The PDK used here is IHP SG13G2 with a modified .lib file: the timing, capacitance and power values were changed, while the .lef, .gds and wire RC files are unchanged. All results below are for the modified .lib, and differ from what the original PDK gives.

--- config.mk ---
export PLATFORM = ihp-sg13g2
export DESIGN_NAME = serial_adder_ctrl
export DESIGN_NICKNAME = d
export VERILOG_FILES = /design/src/rtl/serial_adder_pkg.sv /design/src/rtl/serial_adder_ctrl_full_adder.sv /design/src/rtl/serial_adder_ctrl.sv
export SDC_FILE = /design/constraint.sdc
export NUM_CORES = 1
export LEC_CHECK = 0
export ABC_AREA = 1
export BUFFER_PORTS_ARGS = -buffer_cell sg13g2_buf_2
export CORE_MARGIN = 25
export CORE_UTILIZATION = 30
export CTS_CLUSTER_DIAMETER = 100
export DETAILED_ROUTE_END_ITERATION = 10
export LIB_FILES = /design/modified/sg13g2_stdcell_typ_1p20V_25C.lib
export PLACE_DENSITY_LB_ADDON = 0.12
export SYNTH_ARGS = -nofsm -noshare
export SYNTH_HDL_FRONTEND = slang
export SYNTH_SLANG_ARGS = --single-unit
--- constraint.sdc ---
create_clock -name clk -period 0.8 [get_ports clk]
set_input_delay 0.08 -clock clk [delete_from_list [all_inputs] [get_ports clk]]
set_output_delay 0.08 -clock clk [all_outputs]
set_load 0.005 [all_outputs]
--- src/rtl/serial_adder_pkg.sv ---
// Shared types and limits for the bit-serial adder controller.
package serial_adder_pkg;

   typedef enum logic [1:0] {
      IDLE = 2'd0,
      RUN  = 2'd1,
      DONE = 2'd2
   } state_t;

   localparam int WIDTH_MIN = 1;
   localparam int WIDTH_MAX = 64;

   // A one-bit operation still needs a one-bit counter.
   function automatic int cnt_width(input int w);
      return (w > 1) ? $clog2(w) : 1;
   endfunction

endpackage

--- src/rtl/serial_adder_ctrl_full_adder.sv ---
// Single-bit full adder cell, purely combinational (zero latency).
module full_adder (
   input  logic x,
   input  logic y,
   input  logic ci,
   output logic s,
   output logic co
);

   assign s  = x ^ y ^ ci;
   assign co = (x & y) | (ci & (x ^ y));

endmodule

--- src/rtl/serial_adder_ctrl.sv ---
// Bit-serial WIDTH-bit adder, one bit per clock LSB first; done pulses WIDTH cycles after start.
// start is ignored while busy (no queuing); optional subtract via SERIAL_ADDER_SUB_EN.
module serial_adder_ctrl
   import serial_adder_pkg::*;
#(
   parameter int WIDTH = 8
) (
   input  logic             clk,
   input  logic             rst_n,
   input  logic             start,
   input  logic [WIDTH-1:0] a,
   input  logic [WIDTH-1:0] b,
   input  logic             cin,
`ifdef SERIAL_ADDER_SUB_EN
   input  logic             sub,
`endif
   output logic             busy,
   output logic             done,
   output logic [WIDTH-1:0] sum,
   output logic             cout
);

   localparam int CW = cnt_width(WIDTH);

   state_t           state_q, state_d;
   logic [WIDTH-1:0] a_q, a_d;
   logic [WIDTH-1:0] b_q, b_d;
   logic             c_q, c_d;
   logic [WIDTH-1:0] res_q, res_d;
   logic [WIDTH-1:0] sum_q, sum_d;
   logic             cout_q, cout_d;
   logic [CW-1:0]    cnt_q, cnt_d;

   logic             fa_s;
   logic             fa_co;
   logic [WIDTH:0]   res_shift;

   full_adder u_fa (
      .x  (a_q[0]),
      .y  (b_q[0]),
      .ci (c_q),
      .s  (fa_s),
      .co (fa_co)
   );

   // New sum bit enters at the MSB so bit 0 lands at position 0 after WIDTH shifts.
   assign res_shift = {fa_s, res_q} >> 1;

   always_comb begin
      state_d = state_q;
      a_d     = a_q;
      b_d     = b_q;
      c_d     = c_q;
      res_d   = res_q;
      sum_d   = sum_q;
      cout_d  = cout_q;
      cnt_d   = cnt_q;
      case (state_q)
         IDLE, DONE: begin
            if (start) begin
               a_d     = a;
               res_d   = '0;
               cnt_d   = '0;
               state_d = RUN;
`ifdef SERIAL_ADDER_SUB_EN
               b_d     = sub ? ~b : b;
               c_d     = sub ? 1'b1 : cin;
`else
               b_d     = b;
               c_d     = cin;
`endif
            end else begin
               state_d = IDLE;
            end
         end
         RUN: begin
            a_d   = a_q >> 1;
            b_d   = b_q >> 1;
            c_d   = fa_co;
            res_d = res_shift[WIDTH-1:0];
            cnt_d = cnt_q + CW'(1);
            if (cnt_q == CW'(WIDTH - 1)) begin
               sum_d   = res_shift[WIDTH-1:0];
               cout_d  = fa_co;
               cnt_d   = '0;
               state_d = DONE;
            end
         end
         default: state_d = IDLE;
      endcase
   end

   always_ff @(posedge clk or negedge rst_n) begin
      if (!rst_n) begin
         state_q <= IDLE;
         a_q     <= '0;
         b_q     <= '0;
         c_q     <= 1'b0;
         res_q   <= '0;
         sum_q   <= '0;
         cout_q  <= 1'b0;
         cnt_q   <= '0;
      end else begin
         state_q <= state_d;
         a_q     <= a_d;
         b_q     <= b_d;
         c_q     <= c_d;
         res_q   <= res_d;
         sum_q   <= sum_d;
         cout_q  <= cout_d;
         cnt_q   <= cnt_d;
      end
   end

   assign busy = (state_q == RUN);
   assign done = (state_q == DONE);
   assign sum  = sum_q;
   assign cout = cout_q;

endmodule

--- ihp-sg13g2_excerpts/config.mk ---
# Excerpt of ihp-sg13g2/config.mk
# A value set with ?= is a default, which the design's own settings replace.
export DONT_USE_CELLS += \
sg13g2_lgcp_1 \
sg13g2_sighold \
sg13g2_slgcp_1 \
sg13g2_dfrbp_2
export CORE_MARGIN ?= 17.5
export PLACE_DENSITY ?= 0.65
export MIN_ROUTING_LAYER    ?= Metal2
export MAX_ROUTING_LAYER    ?= Metal5
--- ihp-sg13g2_excerpts/tech.lef ---
# Excerpt of ihp-sg13g2/lef/sg13g2_tech.lef
LAYER Metal2
  TYPE ROUTING ;
  DIRECTION VERTICAL ;
  PITCH 0.48 ;
  WIDTH 0.20 ;
END Metal2
LAYER Metal3
  TYPE ROUTING ;
  DIRECTION HORIZONTAL ;
  PITCH 0.42 ;
  WIDTH 0.20 ;
END Metal3
LAYER Metal4
  TYPE ROUTING ;
  DIRECTION VERTICAL ;
  PITCH 0.48 ;
  WIDTH 0.20 ;
END Metal4
LAYER Metal5
  TYPE ROUTING ;
  DIRECTION HORIZONTAL ;
  PITCH 0.42 ;
  WIDTH 0.20 ;
END Metal5
# Excerpt of ihp-sg13g2/lef/sg13g2_stdcell.lef
SITE CoreSite
  CLASS CORE ;
  SIZE 0.48 BY 3.78 ;
END CoreSite
--- ihp-sg13g2_excerpts/setRC.tcl ---
# Excerpt of ihp-sg13g2/setRC.tcl
# Resistance in kohm and capacitance in pF, per um of wire. Final timing uses extracted values instead.
set_layer_rc -layer Metal2 -resistance 2.53519E-03 -capacitance 1.69121E-04
set_layer_rc -layer Metal3 -resistance 1.54329E-03 -capacitance 1.82832E-04
set_layer_rc -layer Metal4 -resistance 6.31424E-04 -capacitance 1.66454E-04
set_layer_rc -layer Metal5 -resistance 6.84051E-04 -capacitance 8.57431E-05
set_wire_rc -signal -resistance 2.07259E-03 -capacitance 1.73072E-04
set_wire_rc -clock -resistance 2.48603E-03 -capacitance 1.44812E-04
--- ihp-sg13g2_excerpts/modified/cells.lib ---
/* Modified .lib (not the original IHP SG13G2 values) */
/* Excerpt of the modified library that the flow read. Cells: for some kinds of gate, the type with
   the most total area after synthesis of run 1. It also covers part of the worst setup path after
   layout of run 1. Delay tables are given for some arcs of that path, cut to the rows and columns
   near its slews and loads. Further tables are examples, with their first few index points only.
   Everything else is left out. */
/* /design/modified/sg13g2_stdcell_typ_1p20V_25C.lib (modified) */
library (sg13g2_stdcell_typ_1p20V_25C) {
  delay_model : table_lookup;
  capacitive_load_unit (1,pf);
  leakage_power_unit : "1pW";
  time_unit : "1ns";
  voltage_unit : "1V";
  nom_voltage : 1.2;
  power_lut_template (POWER_7x7ds1) {
    variable_1 : input_transition_time;
    variable_2 : total_output_net_capacitance;
  }
  lu_table_template (TIMING_DELAY_7x7ds1) {
    variable_1 : input_net_transition;
    variable_2 : total_output_net_capacitance;
  }
  power_lut_template (passive_POWER_7x1ds1) {
    variable_1 : input_transition_time;
  }
  cell (sg13g2_a21oi_1) {
    area : 9.072;
    cell_leakage_power : 165.992;
    pin (Y) {
      direction : "output";
      function : "!((A1*A2)+B1)";
      timing () {
        related_pin : "A1";
        timing_sense : negative_unate;
        timing_type : combinational;
        cell_rise (TIMING_DELAY_7x7ds1) {
          index_1 ("0.0186, 0.0966, 0.174");
          index_2 ("0.001, 0.0234");
          values ( \
            "0.0398737, 0.151898", \
            "0.0617506, 0.179488", \
            "0.0737261, 0.202684" \
          );
        }
      }
    }
    pin (A1) {
      direction : "input";
      capacitance : 0.00289336;
      rise_capacitance : 0.00286648;
      fall_capacitance : 0.00292024;
    }
    pin (A2) {
      direction : "input";
      capacitance : 0.00292751;
      rise_capacitance : 0.00297199;
      fall_capacitance : 0.00288303;
    }
    pin (B1) {
      direction : "input";
      capacitance : 0.00276316;
      rise_capacitance : 0.00283085;
      fall_capacitance : 0.00269548;
    }
  }
  cell (sg13g2_buf_1) {
    area : 7.2576;
    pin (X) {
      direction : "output";
      function : "A";
      timing () {
        related_pin : "A";
        timing_sense : positive_unate;
        timing_type : combinational;
        cell_rise (TIMING_DELAY_7x7ds1) {
          index_1 ("0.174, 0.3294");
          index_2 ("0.001, 0.0234, 0.039");
          values ( \
            "0.0570834, 0.0939284, 0.117889", \
            "0.0730994, 0.111487, 0.135402" \
          );
        }
      }
    }
    pin (A) {
      direction : "input";
      capacitance : 0.00185598;
      rise_capacitance : 0.00188004;
      fall_capacitance : 0.00183192;
    }
  }
  cell (sg13g2_buf_2) {
    area : 9.072;
    pin (X) {
      direction : "output";
      function : "A";
      timing () {
        related_pin : "A";
        timing_sense : positive_unate;
        timing_type : combinational;
        cell_rise (TIMING_DELAY_7x7ds1) {
          index_1 ("0.0186, 0.0966");
          index_2 ("0.001, 0.0468");
          values ( \
            "0.0308376, 0.0694111", \
            "0.0514296, 0.0905977" \
          );
        }
      }
    }
    pin (A) {
      direction : "input";
      capacitance : 0.00214779;
      rise_capacitance : 0.00218366;
      fall_capacitance : 0.00211193;
    }
  }
  cell (sg13g2_buf_8) {
    area : 23.5872;
    cell_leakage_power : 1468.5;
    pin (X) {
      direction : "output";
      function : "A";
    }
    pin (A) {
      direction : "input";
      capacitance : 0.00702394;
      rise_capacitance : 0.00714126;
      fall_capacitance : 0.00690663;
    }
  }
  cell (sg13g2_dfrbpq_1) {
    area : 48.9888;
    cell_leakage_power : 939.349;
    pin (Q) {
      direction : "output";
      function : "IQ";
      timing () {
        related_pin : "CLK";
        timing_sense : non_unate;
        timing_type : rising_edge;
        cell_rise (TIMING_DELAY_7x7ds1) {
          index_1 ("0.0186, 0.0966");
          index_2 ("0.001, 0.0234, 0.039");
          values ( \
            "0.143807, 0.203832, 0.243682", \
            "0.178372, 0.238926, 0.278883" \
          );
        }
      }
    }
    pin (CLK) {
      direction : "input";
      capacitance : 0.00207726;
      rise_capacitance : 0.00222701;
      fall_capacitance : 0.00190255;
      internal_power () {
        rise_power (passive_POWER_7x1ds1) {
          index_1 ("0.0186, 0.0966");
          values ( \
            "0.0082851, 0.00799537" \
          );
        }
      }
    }
    pin (D) {
      direction : "input";
      capacitance : 0.00106471;
      rise_capacitance : 0.00105715;
      fall_capacitance : 0.00107229;
    }
    pin (RESET_B) {
      direction : "input";
      capacitance : 0.00381499;
      rise_capacitance : 0.00382244;
      fall_capacitance : 0.00380879;
    }
    ff (IQ,IQN) {
      clear : "RESET_B'";
      clocked_on : "CLK";
      next_state : "D";
    }
  }
  cell (sg13g2_inv_1) {
    area : 5.4432;
    cell_leakage_power : 119.076;
    pin (Y) {
      direction : "output";
      function : "!(A)";
      timing () {
        related_pin : "A";
        timing_sense : negative_unate;
        timing_type : combinational;
        cell_fall (TIMING_DELAY_7x7ds1) {
          index_1 ("0.0186, 0.0966");
          index_2 ("0.001, 0.0234");
          values ( \
            "0.019685, 0.0714267", \
            "0.0392874, 0.116671" \
          );
        }
      }
      internal_power () {
        related_pin : "A";
        rise_power (POWER_7x7ds1) {
          index_1 ("0.0186, 0.0966");
          index_2 ("0.001, 0.0234");
          values ( \
            "0.000926206, 0.00119104", \
            "0.000925931, 0.00104362" \
          );
        }
      }
    }
    pin (A) {
      direction : "input";
      capacitance : 0.00252336;
      rise_capacitance : 0.0025689;
      fall_capacitance : 0.00247782;
    }
  }
  cell (sg13g2_nand2_1) {
    area : 7.2576;
    cell_leakage_power : 100.745;
    pin (Y) {
      direction : "output";
      function : "!(A*B)";
      timing () {
        related_pin : "A";
        timing_sense : negative_unate;
        timing_type : combinational;
        cell_rise (TIMING_DELAY_7x7ds1) {
          index_1 ("0.0186, 0.0966");
          index_2 ("0.001, 0.0234");
          values ( \
            "0.0147667, 0.0564592", \
            "0.0284086, 0.0841834" \
          );
        }
      }
      internal_power () {
        related_pin : "B";
        rise_power (POWER_7x7ds1) {
          index_1 ("0.0186, 0.0966");
          index_2 ("0.001, 0.0234");
          values ( \
            "0.00145779, 0.00156805", \
            "0.00134379, 0.00146632" \
          );
        }
      }
    }
    pin (A) {
      direction : "input";
      capacitance : 0.00242418;
      rise_capacitance : 0.00245922;
      fall_capacitance : 0.00238914;
    }
    pin (B) {
      direction : "input";
      capacitance : 0.00250162;
      rise_capacitance : 0.00260067;
      fall_capacitance : 0.00240257;
    }
  }
  cell (sg13g2_nor2_1) {
    area : 7.2576;
    cell_leakage_power : 222.235;
    pin (Y) {
      direction : "output";
      function : "!(A+B)";
      timing () {
        related_pin : "B";
        timing_sense : negative_unate;
        timing_type : combinational;
        cell_rise (TIMING_DELAY_7x7ds1) {
          index_1 ("0.0186, 0.0966");
          index_2 ("0.001, 0.0234, 0.039");
          values ( \
            "0.0297727, 0.141023, 0.216701", \
            "0.0489874, 0.170678, 0.24644" \
          );
        }
      }
    }
    pin (A) {
      direction : "input";
      capacitance : 0.00215888;
      rise_capacitance : 0.00213865;
      fall_capacitance : 0.00217912;
    }
    pin (B) {
      direction : "input";
      capacitance : 0.00207253;
      rise_capacitance : 0.00212487;
      fall_capacitance : 0.00202019;
    }
  }
  cell (sg13g2_o21ai_1) {
    area : 9.072;
    cell_leakage_power : 346.994;
    pin (Y) {
      direction : "output";
      function : "!((A1+A2)*B1)";
      timing () {
        related_pin : "A1";
        timing_sense : negative_unate;
        timing_type : combinational;
        cell_rise (TIMING_DELAY_7x7ds1) {
          index_1 ("0.0186, 0.0966");
          index_2 ("0.001, 0.0234, 0.039");
          values ( \
            "0.0614942, 0.205737, 0.304505", \
            "0.0877204, 0.235549, 0.334578" \
          );
        }
      }
    }
    pin (A1) {
      direction : "input";
      capacitance : 0.00266352;
      rise_capacitance : 0.0027367;
      fall_capacitance : 0.00259035;
    }
    pin (A2) {
      direction : "input";
      capacitance : 0.00263907;
      rise_capacitance : 0.00278676;
      fall_capacitance : 0.00249139;
    }
    pin (B1) {
      direction : "input";
      capacitance : 0.00253561;
      rise_capacitance : 0.0026067;
      fall_capacitance : 0.00246452;
    }
  }
  cell (sg13g2_xnor2_1) {
    area : 14.5152;
    cell_leakage_power : 469.388;
    pin (Y) {
      direction : "output";
      function : "!(A^B)";
      timing () {
        related_pin : "A";
        timing_sense : non_unate;
        timing_type : combinational;
        cell_rise (TIMING_DELAY_7x7ds1) {
          index_1 ("0.0186, 0.0966");
          index_2 ("0.001, 0.0234, 0.039");
          values ( \
            "0.0364454, 0.124898, 0.185152", \
            "0.0548983, 0.146451, 0.206949" \
          );
        }
      }
    }
    pin (A) {
      direction : "input";
      capacitance : 0.00511583;
      rise_capacitance : 0.00514603;
      fall_capacitance : 0.00508563;
    }
    pin (B) {
      direction : "input";
      capacitance : 0.00463036;
      rise_capacitance : 0.00464975;
      fall_capacitance : 0.00461098;
    }
  }
}
Results with the modified .lib:
The excerpt's cells in the synthesized netlist of run 1
Instances and area
  dfrbpq_1: number 38, area of all instances 1861.6 µm²
  nand2_1: number 76, area of all instances 551.6 µm²
  inv_1: number 16, area of all instances 87.1 µm²
  o21ai_1: number 9, area of all instances 81.6 µm²
  buf_8: number 3, area of all instances 70.8 µm²
  nor2_1: number 4, area of all instances 29.0 µm²
  buf_2: number 3, area of all instances 27.2 µm²
  a21oi_1: number 2, area of all instances 18.1 µm²
  xnor2_1: number 1, area of all instances 14.5 µm²
  buf_1: number 1, area of all instances 7.3 µm²
  types not in the excerpt (7): number 56, area of all instances 529.8 µm²
  all cells: number 209, area of all instances 3278.6 µm²

Slew, load and delay along the final worst setup path of run 1
Extracted parasitics: loads include the wires, and delays are computed at the effective capacitance, not at the whole load.
Launch
  path type: flip-flop to output port
  launch clock arrival: 0.1094 ns
Arcs
  dfrbpq_1: pins CLK -> Q, edges rise -> rise, input wire delay 0.0000 ns, slew at the input 0.0204 ns, load 0.0116 pF, cell delay 0.1730 ns
  inv_1: pins A -> Y, edges rise -> fall, input wire delay 0.0001 ns, slew at the input 0.0518 ns, load 0.0085 pF, cell delay 0.0491 ns
  nor2_1: pins B -> Y, edges fall -> rise, input wire delay 0.0000 ns, slew at the input 0.0371 ns, load 0.0275 pF, cell delay 0.1677 ns
  buf_1: pins A -> X, edges rise -> rise, input wire delay 0.0001 ns, slew at the input 0.1993 ns, load 0.0224 pF, cell delay 0.0950 ns
  buf_2: pins A -> X, edges rise -> rise, input wire delay 0.0003 ns, slew at the input 0.0551 ns, load 0.0084 pF, cell delay 0.0467 ns
At the end point
  data arrival time: 0.6415 ns
  required time: 0.7200 ns
  slack: 0.0785 ns

Results with the modified .lib:
==> run metrics, run 1 <==
Top delay family on crit path buffers and inverters; nets 283; CP cell instances inv_1 -> nor2_1 -> buf_1 -> buf_2; global-route wire length before repair 9.43 mm; Setup Fix Bufs, Post-CTS 0; Syn-to-layout area delta 14.0%; static leakage 690 nW; CP bufs+invs 3; post-CTS sizing 0; CP max FO 6; diodes inserted 0; RR Startpoint state_q[0]; Netlist cell types 17; Worst-Skew Late Latency 110 ps; fillers 718; Slew Limit Fails 0; Post-Syn Instances 209; TritonCTS Buffers 9; clock input transition at the sequential cells of the worst setup and hold paths 20 ps; Slowest-stage cell, CP dfrbpq_1; RSZ-0062 raised after global routing false; CP Class flip-flop to output pin; die area 0.0239 mm2; Slew HR 92.0%; Root Buffer buf_4; Final Hold Viols 0; DRT Wirelength 5.93 mm; most common cell after layout, fill and taps aside nand2_1; hold_buf cts 0; setup TNS 0 ps; crit-path max cell delay 170 ps; Levels on crit path 4; setup slack after layout 78.5 ps; die width 155 um; Setup crit end busy; Final Skew 1.33 ps; crit path from state_q[0]; Setup violations, final 0; Vert. Die Dim 155 um; I/O pin count 31; DP Area 0.00359 mm2; initial drt markers 72; # Taps 0; core area 0.0106 mm2; cell area after layout 0.00374 mm2; vias per cell 5.12; Initial Util 31.0%; drt first pass iters 4; vias in the first global route 1474; I/O Buffers 30; status complete, no violations; setup slack at placement 107 ps; gpl congestion 0.474; htree depth 3; worst r2r path cells 5; WHS 84.1 ps; worst vdd ir 0.0161 V; Syn Nets 229; P per Cell Area 1500 mW/mm2; Peak Freq 1.39 GHz; mapped cell area 0.00328 mm2; routed via count 1346; max-fanout violation count 0; most frequent cells in the layout nand2_1, dfrbpq_1, buf_2; CTS tree built; # DRC 0; R2R Path End cnt_q[2]; mean post-synth cell area 15.7 um2; register area share after synthesis 56.8%; Synth Warn # 1; initial antenna violation count 0; clock tree buffer depth 2; Reg2Reg Setup Slack 100 ps; layout cell share with drive strength beyond 1 19.4%; hpwl dp 4.52 mm; Worst Path Required 720 ps; Setup crit end kind output pin; Tightest Hold Check Type primary input to flip-flop; FF+latch count, synth 38; worst slew pin tran 199 ps; arrival time of the worst setup path 640 ps; Max Cap Viol 0; Clock Sinks 38; GR Overflow Total 0; Total GRT Usage 3.67%; Std-Cell Rows 27; fin crit share 90.2%; antenna-violating nets left 0; Tmin final 721 ps; post-DR wirelength/cell 22.5 um; type of origin of the critical path flip-flop; largest net degree at the start of global routing 9
[state kept, by name, summed over array words and instances, names as in the netlist]
register / cells
b_q: 8
sum: 8
cout: 1
cnt_q: 3
a_q: 8
c_q: 1
state_q: 2
res_q: 7
[layout make-up]
class                      count  area, um2  share of cell area, %
inverter                      19        120                   3.20
sequential                    38       1860                   49.8
clock buffer                  11        149                   3.98
timing repair buffer          51        430                   11.5
multi-input combinational    144       1180                   31.5
[synth_stat cells (all sizes together)]
cell type / n / area [um2]
nand2: 79 / 584
dfrbpq: 38 / 1860
nand2b: 27 / 245
nand3: 20 / 181
inv: 19 / 120
o21ai: 9 / 81.6
buf: 8 / 120
nor2: 5 / 39.9
a21oi: 2 / 18.1
a21o: 1 / 12.7
xnor2: 1 / 14.5
[cells by family (layout without fill, tap and decap cells)]
| group | after synthesis | count (layout) | share of synthesized area (%) |
|---|---|---|---|
| buf+inv | 27 | 81 | 7.30 |
| flops | 38 | 38 | 56.8 |
| compound gates | 12 | 12 | 3.43 |
| xor+xnor | 1 | 1 | 0.443 |
| simple gates | 131 | 131 | 32.0 |
[report_power, final]
part / total (mW) / internal, mW / switching (mW)
clock network: 0.745 / 0.382 / 0.363
registers: 3.11 / 2.85 / 0.256
logic: 1.77 / 0.715 / 1.05
[tightest hold or removal path, delay by kind of cell]
family / cells / cell delay (ps)
AO/OA/AOI/OAI: 1 / 30
AND/OR/NAND/NOR: 1 / 20
buffers and inverters: 1 / 30
[worst min-delay path by stage]
stage          from  endpoint  slack, ps  cells after the start
2_1_floorplan  a[7]    a_q[7]        160                      2
3_3_place_gp   a[7]    a_q[7]        190                      3
3_5_place_dp   a[7]    a_q[7]        200                      3
4_1_cts        a[7]    a_q[7]         80                      3
5_1_grt        a[7]    a_q[7]         70                      3
6_report       a[7]    a_q[7]         80                      3
[through the flow]
step	total power, mW	utilization, %	cells
global placement	4.96	33.9	252
floorplan	4.36	-	209
detailed placement	4.95	33.9	252
CTS	5.74	35.3	263
finish	5.62	35.3	263
global route	6.18	35.3	263
[per-layer routing]
metal / up-vias / share of wire [%] / track usage (%) / wire (um)
Metal1: 782 / - / - / -
Metal3: 6 / 42 / 5.51 / 2480
Metal4: 0 / 1.5 / 0 / 87
Metal5: - / 0 / 0 / 0
Metal2: 558 / 57 / 9.67 / 3360
No activity file was read; power rests on OpenSTA's default activity.
==> run 2, diff against run 1 <==
==> constraint.sdc (replaced) <==
create_clock -name clk -period 0.85 [get_ports clk]
set_input_delay 0.085 -clock clk [delete_from_list [all_inputs] [get_ports clk]]
set_output_delay 0.085 -clock clk [all_outputs]
set_load 0.005 [all_outputs]
Results with the modified .lib:
==> run 2 against run 1 <==
  * Sequential power fell by 6%
  * Via count up 1.1%
  * Cell area is 0.15% higher
  * Non-clock buffer count rose by 1
  * Sequential share of layout area is 0.073 points lower
  * Wire length barely moved
  * Power is 5.4% lower
  * First-iteration DRC count decreased by 11%
  * Clock skew increased by 1.6 ps
  * Hold slack better by 5.2 ps
  * Critical endpoint unchanged
==> run metrics, run 2 (synthesized netlist as in run 1, its figures left out) <==
status complete, no violations; setup TNS 0 ps; initial antenna violation count 0; I/O Buffers 30; largest net degree at the start of global routing 9; Peak Freq 1.48 GHz; WHS 89.3 ps; type of origin of the critical path flip-flop; global-route wire length before repair 9.60 mm; diodes inserted 0; nets 284; TritonCTS Buffers 9; GR Overflow Total 0; Final Hold Viols 0; core area 0.0106 mm2; Worst Path Required 760 ps; CP max FO 8; max-fanout violation count 0; fillers 722; die area 0.0239 mm2; static leakage 688 nW; Slew Limit Fails 0; drt first pass iters 4; Vert. Die Dim 155 um; # Taps 0; P per Cell Area 1420 mW/mm2; Final Skew 2.94 ps; CP Class flip-flop to output pin; vias in the first global route 1538; Setup Fix Bufs, Post-CTS 0; Initial Util 31.0%; routed via count 1361; Tmin final 675 ps; Tightest Hold Check Type primary input to flip-flop; I/O pin count 31; layout cell share with drive strength beyond 1 18.6%; Clock Sinks 38; CTS tree built; DRT Wirelength 5.93 mm; vias per cell 5.16; Setup crit end kind output pin; antenna-violating nets left 0; worst slew pin tran 114 ps; Metal4 WL 6 um; clock input transition at the sequential cells of the worst setup and hold paths 20 ps; Metal3 Wirelength 2.62 mm; hpwl dp 4.50 mm; RSZ-0062 raised after global routing false; Root Buffer buf_4; gpl congestion 0.473; die width 155 um; Syn-to-layout area delta 14.2%; post-DR wirelength/cell 22.5 um; most common cell after layout, fill and taps aside nand2_1; Slew HR 95.5%; fin crit share 79.4%; clock tree buffer depth 2; Metal2 WL 3.30 mm; Setup violations, final 0; Worst-Skew Late Latency 110 ps; Max Cap Viol 0; worst vdd ir 0.0205 V; most frequent cells in the layout nand2_1, dfrbpq_1, buf_2; arrival time of the worst setup path 590 ps; initial drt markers 64; Total GRT Usage 3.73%; htree depth 3; Std-Cell Rows 27; # DRC 0
-- run 2: timing repair --
action,4_1_cts,5_1_grt
hold buffers,0,0
endpoints found under the setup margin,0,1
gates resized for setup,0,1
-- run 2: final timing paths --
| kind | endpoint | from | cells after the start | slack, ps |
|---|---|---|---|---|
| max | busy | state_q[0] | 4 | 170 |
| min | b_q[7] | b[7] | 3 | 90 |
| max reg2reg | sum[3] | state_q[1] | 7 | 200 |
| min reg2reg | sum[6] | sum[6] | 2 | 230 |
| max in group asynchronous | a_q[6] | rst_n | 3 | 510 |
| min in group asynchronous | sum[4] | rst_n | 1 | 120 |
-- run 2: report_power, final --
| part | total (mW) | switching [mW] | internal (mW) |
|---|---|---|---|
| clock | 0.723 | 0.362 | 0.360 |
| sequential | 2.93 | 0.246 | 2.68 |
| combinational | 1.67 | 0.995 | 0.672 |
| total | 5.32 | 1.60 | 3.72 |
-- run 2: critical path: stages, from the launching register on --
cell and delay (ps):
dfrbpq_1 170, inv_1 50, nor2_2 110, buf_1 100
buf_2 50
-- run 2: through the flow --
step / total power, mW / cells / area [um2] / worst slack (ps) / util, %
after CTS: 5.42 / 264 / 3740 / 76.2 / 35.3
final: 5.32 / 264 / 3740 / 175 / 35.4
after global placement: 4.65 / 253 / 3590 / 197 / 33.9
after global routing: 5.85 / 264 / 3740 / 97.4 / 35.4
after floorplan: 4.10 / 209 / 3280 / 319 / -
after detailed placement: 4.66 / 253 / 3590 / 142 / 33.9
-- run 2: cell type report --
cell class | instances | area [um2] | share of cell area (%)
Inverter | 19 | 120 | 3.20
Clock buffer | 11 | 149 | 3.97
Sequential cell | 38 | 1860 | 49.7
Timing Repair Buffer | 52 | 432 | 11.5
Multi-Input combinational cell | 144 | 1180 | 31.6
-- run 2: per-layer routing --
layer | global-route usage, % | share of wire [%]
Metal4 | 0 | 0.10
Metal3 | 6.13 | 44
Metal5 | 0 | 0
Metal2 | 9.11 | 56
==> run 3, diff against run 2 <==
--- a/config.mk
+++ b/config.mk
@@ -5,7 +5,7 @@
 export SDC_FILE = /design/constraint.sdc
 export NUM_CORES = 1
 export LEC_CHECK = 0
-export ABC_AREA = 1
+export ABC_AREA = 0
 export BUFFER_PORTS_ARGS = -buffer_cell sg13g2_buf_2
 export CORE_MARGIN = 25
 export CORE_UTILIZATION = 30
==> constraint.sdc (replaced) <==
create_clock -name clk -period 0.8 [get_ports clk]
set_input_delay 0.08 -clock clk [delete_from_list [all_inputs] [get_ports clk]]
set_output_delay 0.08 -clock clk [all_outputs]
set_load 0.005 [all_outputs]
Results with the modified .lib:
==> run 3 against run 2 <==
  * Combinational power down 20%
  * Cell count down 30%
  * Via count down 20%
  * Cell area down 4.8%
  * Synthesized cell count down 37%
  * Area after synthesis down 5.7%
==> run metrics, run 3 <==
nets 205; die area 0.0230 mm2; initial antenna violation count 0; # Taps 0; FF+latch count, synth 38; Int Pwr 3.80 mW; Std-Cell Rows 26; Total GRT Usage 3.37%; Peak Freq 1.43 GHz; type of origin of the critical path flip-flop; most frequent cells in the layout mux2_1, dfrbpq_1, buf_2; arrival time of the worst setup path 700 ps; setup TNS 0 ps; clock tree buffer depth 2; Post-Syn Instances 132; Syn Nets 152; post-DR wirelength/cell 28.5 um; Worst Path Required 810 ps; Final Hold Viols 0; GR Overflow Total 0; htree depth 3; gpl congestion 0.483; Comb pwr share 26.2%; Setup crit end kind flip-flop; Metal3 Wirelength 2.43 mm; placed insts 174; fin crit share 87.2%; initial drt markers 30; worst slew pin tran 145 ps; Slew Limit Fails 0; hold_buf cts 0; Synth Warn # 1; mapped cell area 0.00309 mm2; Tmin final 698 ps; Max Cap Viol 0; P per Cell Area 1420 mW/mm2; # DRC 0; synth cell count leaders dfrbpq_1, mux2_1, o21ai_1; static leakage 652 nW; share of the synthesized area in the top cell type 60.2%; Tightest Hold Check Type primary input to flip-flop; switching share of power 25.1%; status complete, no violations; RSZ-0062 raised after global routing false; die width 152 um; mean post-synth cell area 23.4 um2; Clock Sinks 38; vias in the first global route 1237; core area 0.00991 mm2; Metal4 WL 9 um; clock input transition at the sequential cells of the worst setup and hold paths 20 ps; Setup violations, final 0; drt first pass iters 2; routed via count 1088; Setup Fix Bufs, Post-CTS 0; Final Non-Filler Cells 185; worst vdd ir 0.00544 V; layout cell share with drive strength beyond 1 24.9%; CP Class flip-flop to flip-flop; Netlist cell types 19; dominant cell type by area after synthesis dfrbpq_1; max-fanout violation count 0; vias per cell 5.88; Root Buffer buf_4; Initial Util 31.2%; hpwl dp 4.16 mm; largest net degree at the start of global routing 9; Final Skew 1.54 ps; register area share after synthesis 60.2%; CP max FO 6; CTS tree built; Seq pwr share 58.8%; I/O Buffers 30; clock power share 15.0%; Slew HR 94.2%; Vert. Die Dim 152 um; TritonCTS Buffers 9; Metal2 WL 2.83 mm; DRT Wirelength 5.27 mm; diodes inserted 0; Syn-to-layout area delta 15.2%; I/O pin count 31; Worst-Skew Late Latency 110 ps; dominant synthesized flop cell dfrbpq_1; global-route wire length before repair 8.27 mm; NetSw 1.27 mW; top cells by area, synth dfrbpq_1, mux2_1, o21ai_1; post-CTS sizing 0; WHS 74.8 ps; antenna-violating nets left 0
-- run 3: kinds of logic (layout without fill, tap and decap cells) --
family / Yosys count / after routing / synth area share (%)
buffers and inverters: 13 / 66 / 4.17
xor gates and xnor gates: 2 / 2 / 0.939
and+or+nand+nor: 26 / 26 / 7.86
AOI/OAI and AO/OA: 15 / 15 / 4.52
DFF: 38 / 38 / 60.2
muxes: 38 / 38 / 22.3
-- run 3: layout make-up --
type / count / area [um2]
clock buffers: 11 / 149
multi-input cells: 81 / 1100
repair buffers: 48 / 406
flip-flops and latches: 38 / 1860
fillers: 640 / 6340
inverters: 7 / 43.5
-- run 3: final timing paths --
path | cells past startpoint | endpoint | startpoint | slack [ps]
worst max-delay path | 4 | sum[5] | cnt_q[0] | 100
worst min-delay path | 3 | a_q[7] | a[7] | 70
worst max register to register | 4 | sum[5] | cnt_q[0] | 100
worst min register to register | 2 | res_q[1] | res_q[1] | 250
max in group asynchronous | 3 | sum[3] | rst_n | 480
min in group asynchronous | 1 | c_q | rst_n | 130
-- run 3: critical path, stage by stage, from the launching register on --
cell      delay (ps)
dfrbpq_1         200
and3_1           100
and2_1            70
buf_1             90
mux2_1           130
-- run 3: power groups by stage --
| stage | clock [mW] | sequential, mW | combinational [mW] |
|---|---|---|---|
| finish | 0.759 | 2.99 | 1.33 |
| global route | 0.867 | 3.05 | 1.52 |
| CTS | 0.785 | 2.99 | 1.37 |
| detailed placement | 0 | 3.01 | 1.35 |
| global placement | 0 | 2.99 | 1.35 |
| floorplan | 0 | 2.93 | 0.942 |
-- run 3: metal layers --
layer	share of wire, %	up-vias	GRT usage (%)
Metal2	54	487	8.10
Metal4	0.17	0	0
Metal5	0	-	0
Metal1	-	597	-
Metal3	46	4	5.64
-- run 3: per-stage QoR --
step | util [%] | area, um2 | power [mW] | setup slack (ps)
final | 36.0 | 3560 | 5.07 | 102
after global routing | 36.0 | 3560 | 5.44 | 56.7
after CTS | 36.0 | 3560 | 5.15 | 95.8
after detailed placement | 34.5 | 3410 | 4.36 | 94.6
after global placement | 34.5 | 3410 | 4.34 | 125
after floorplan | - | 3090 | 3.87 | 214
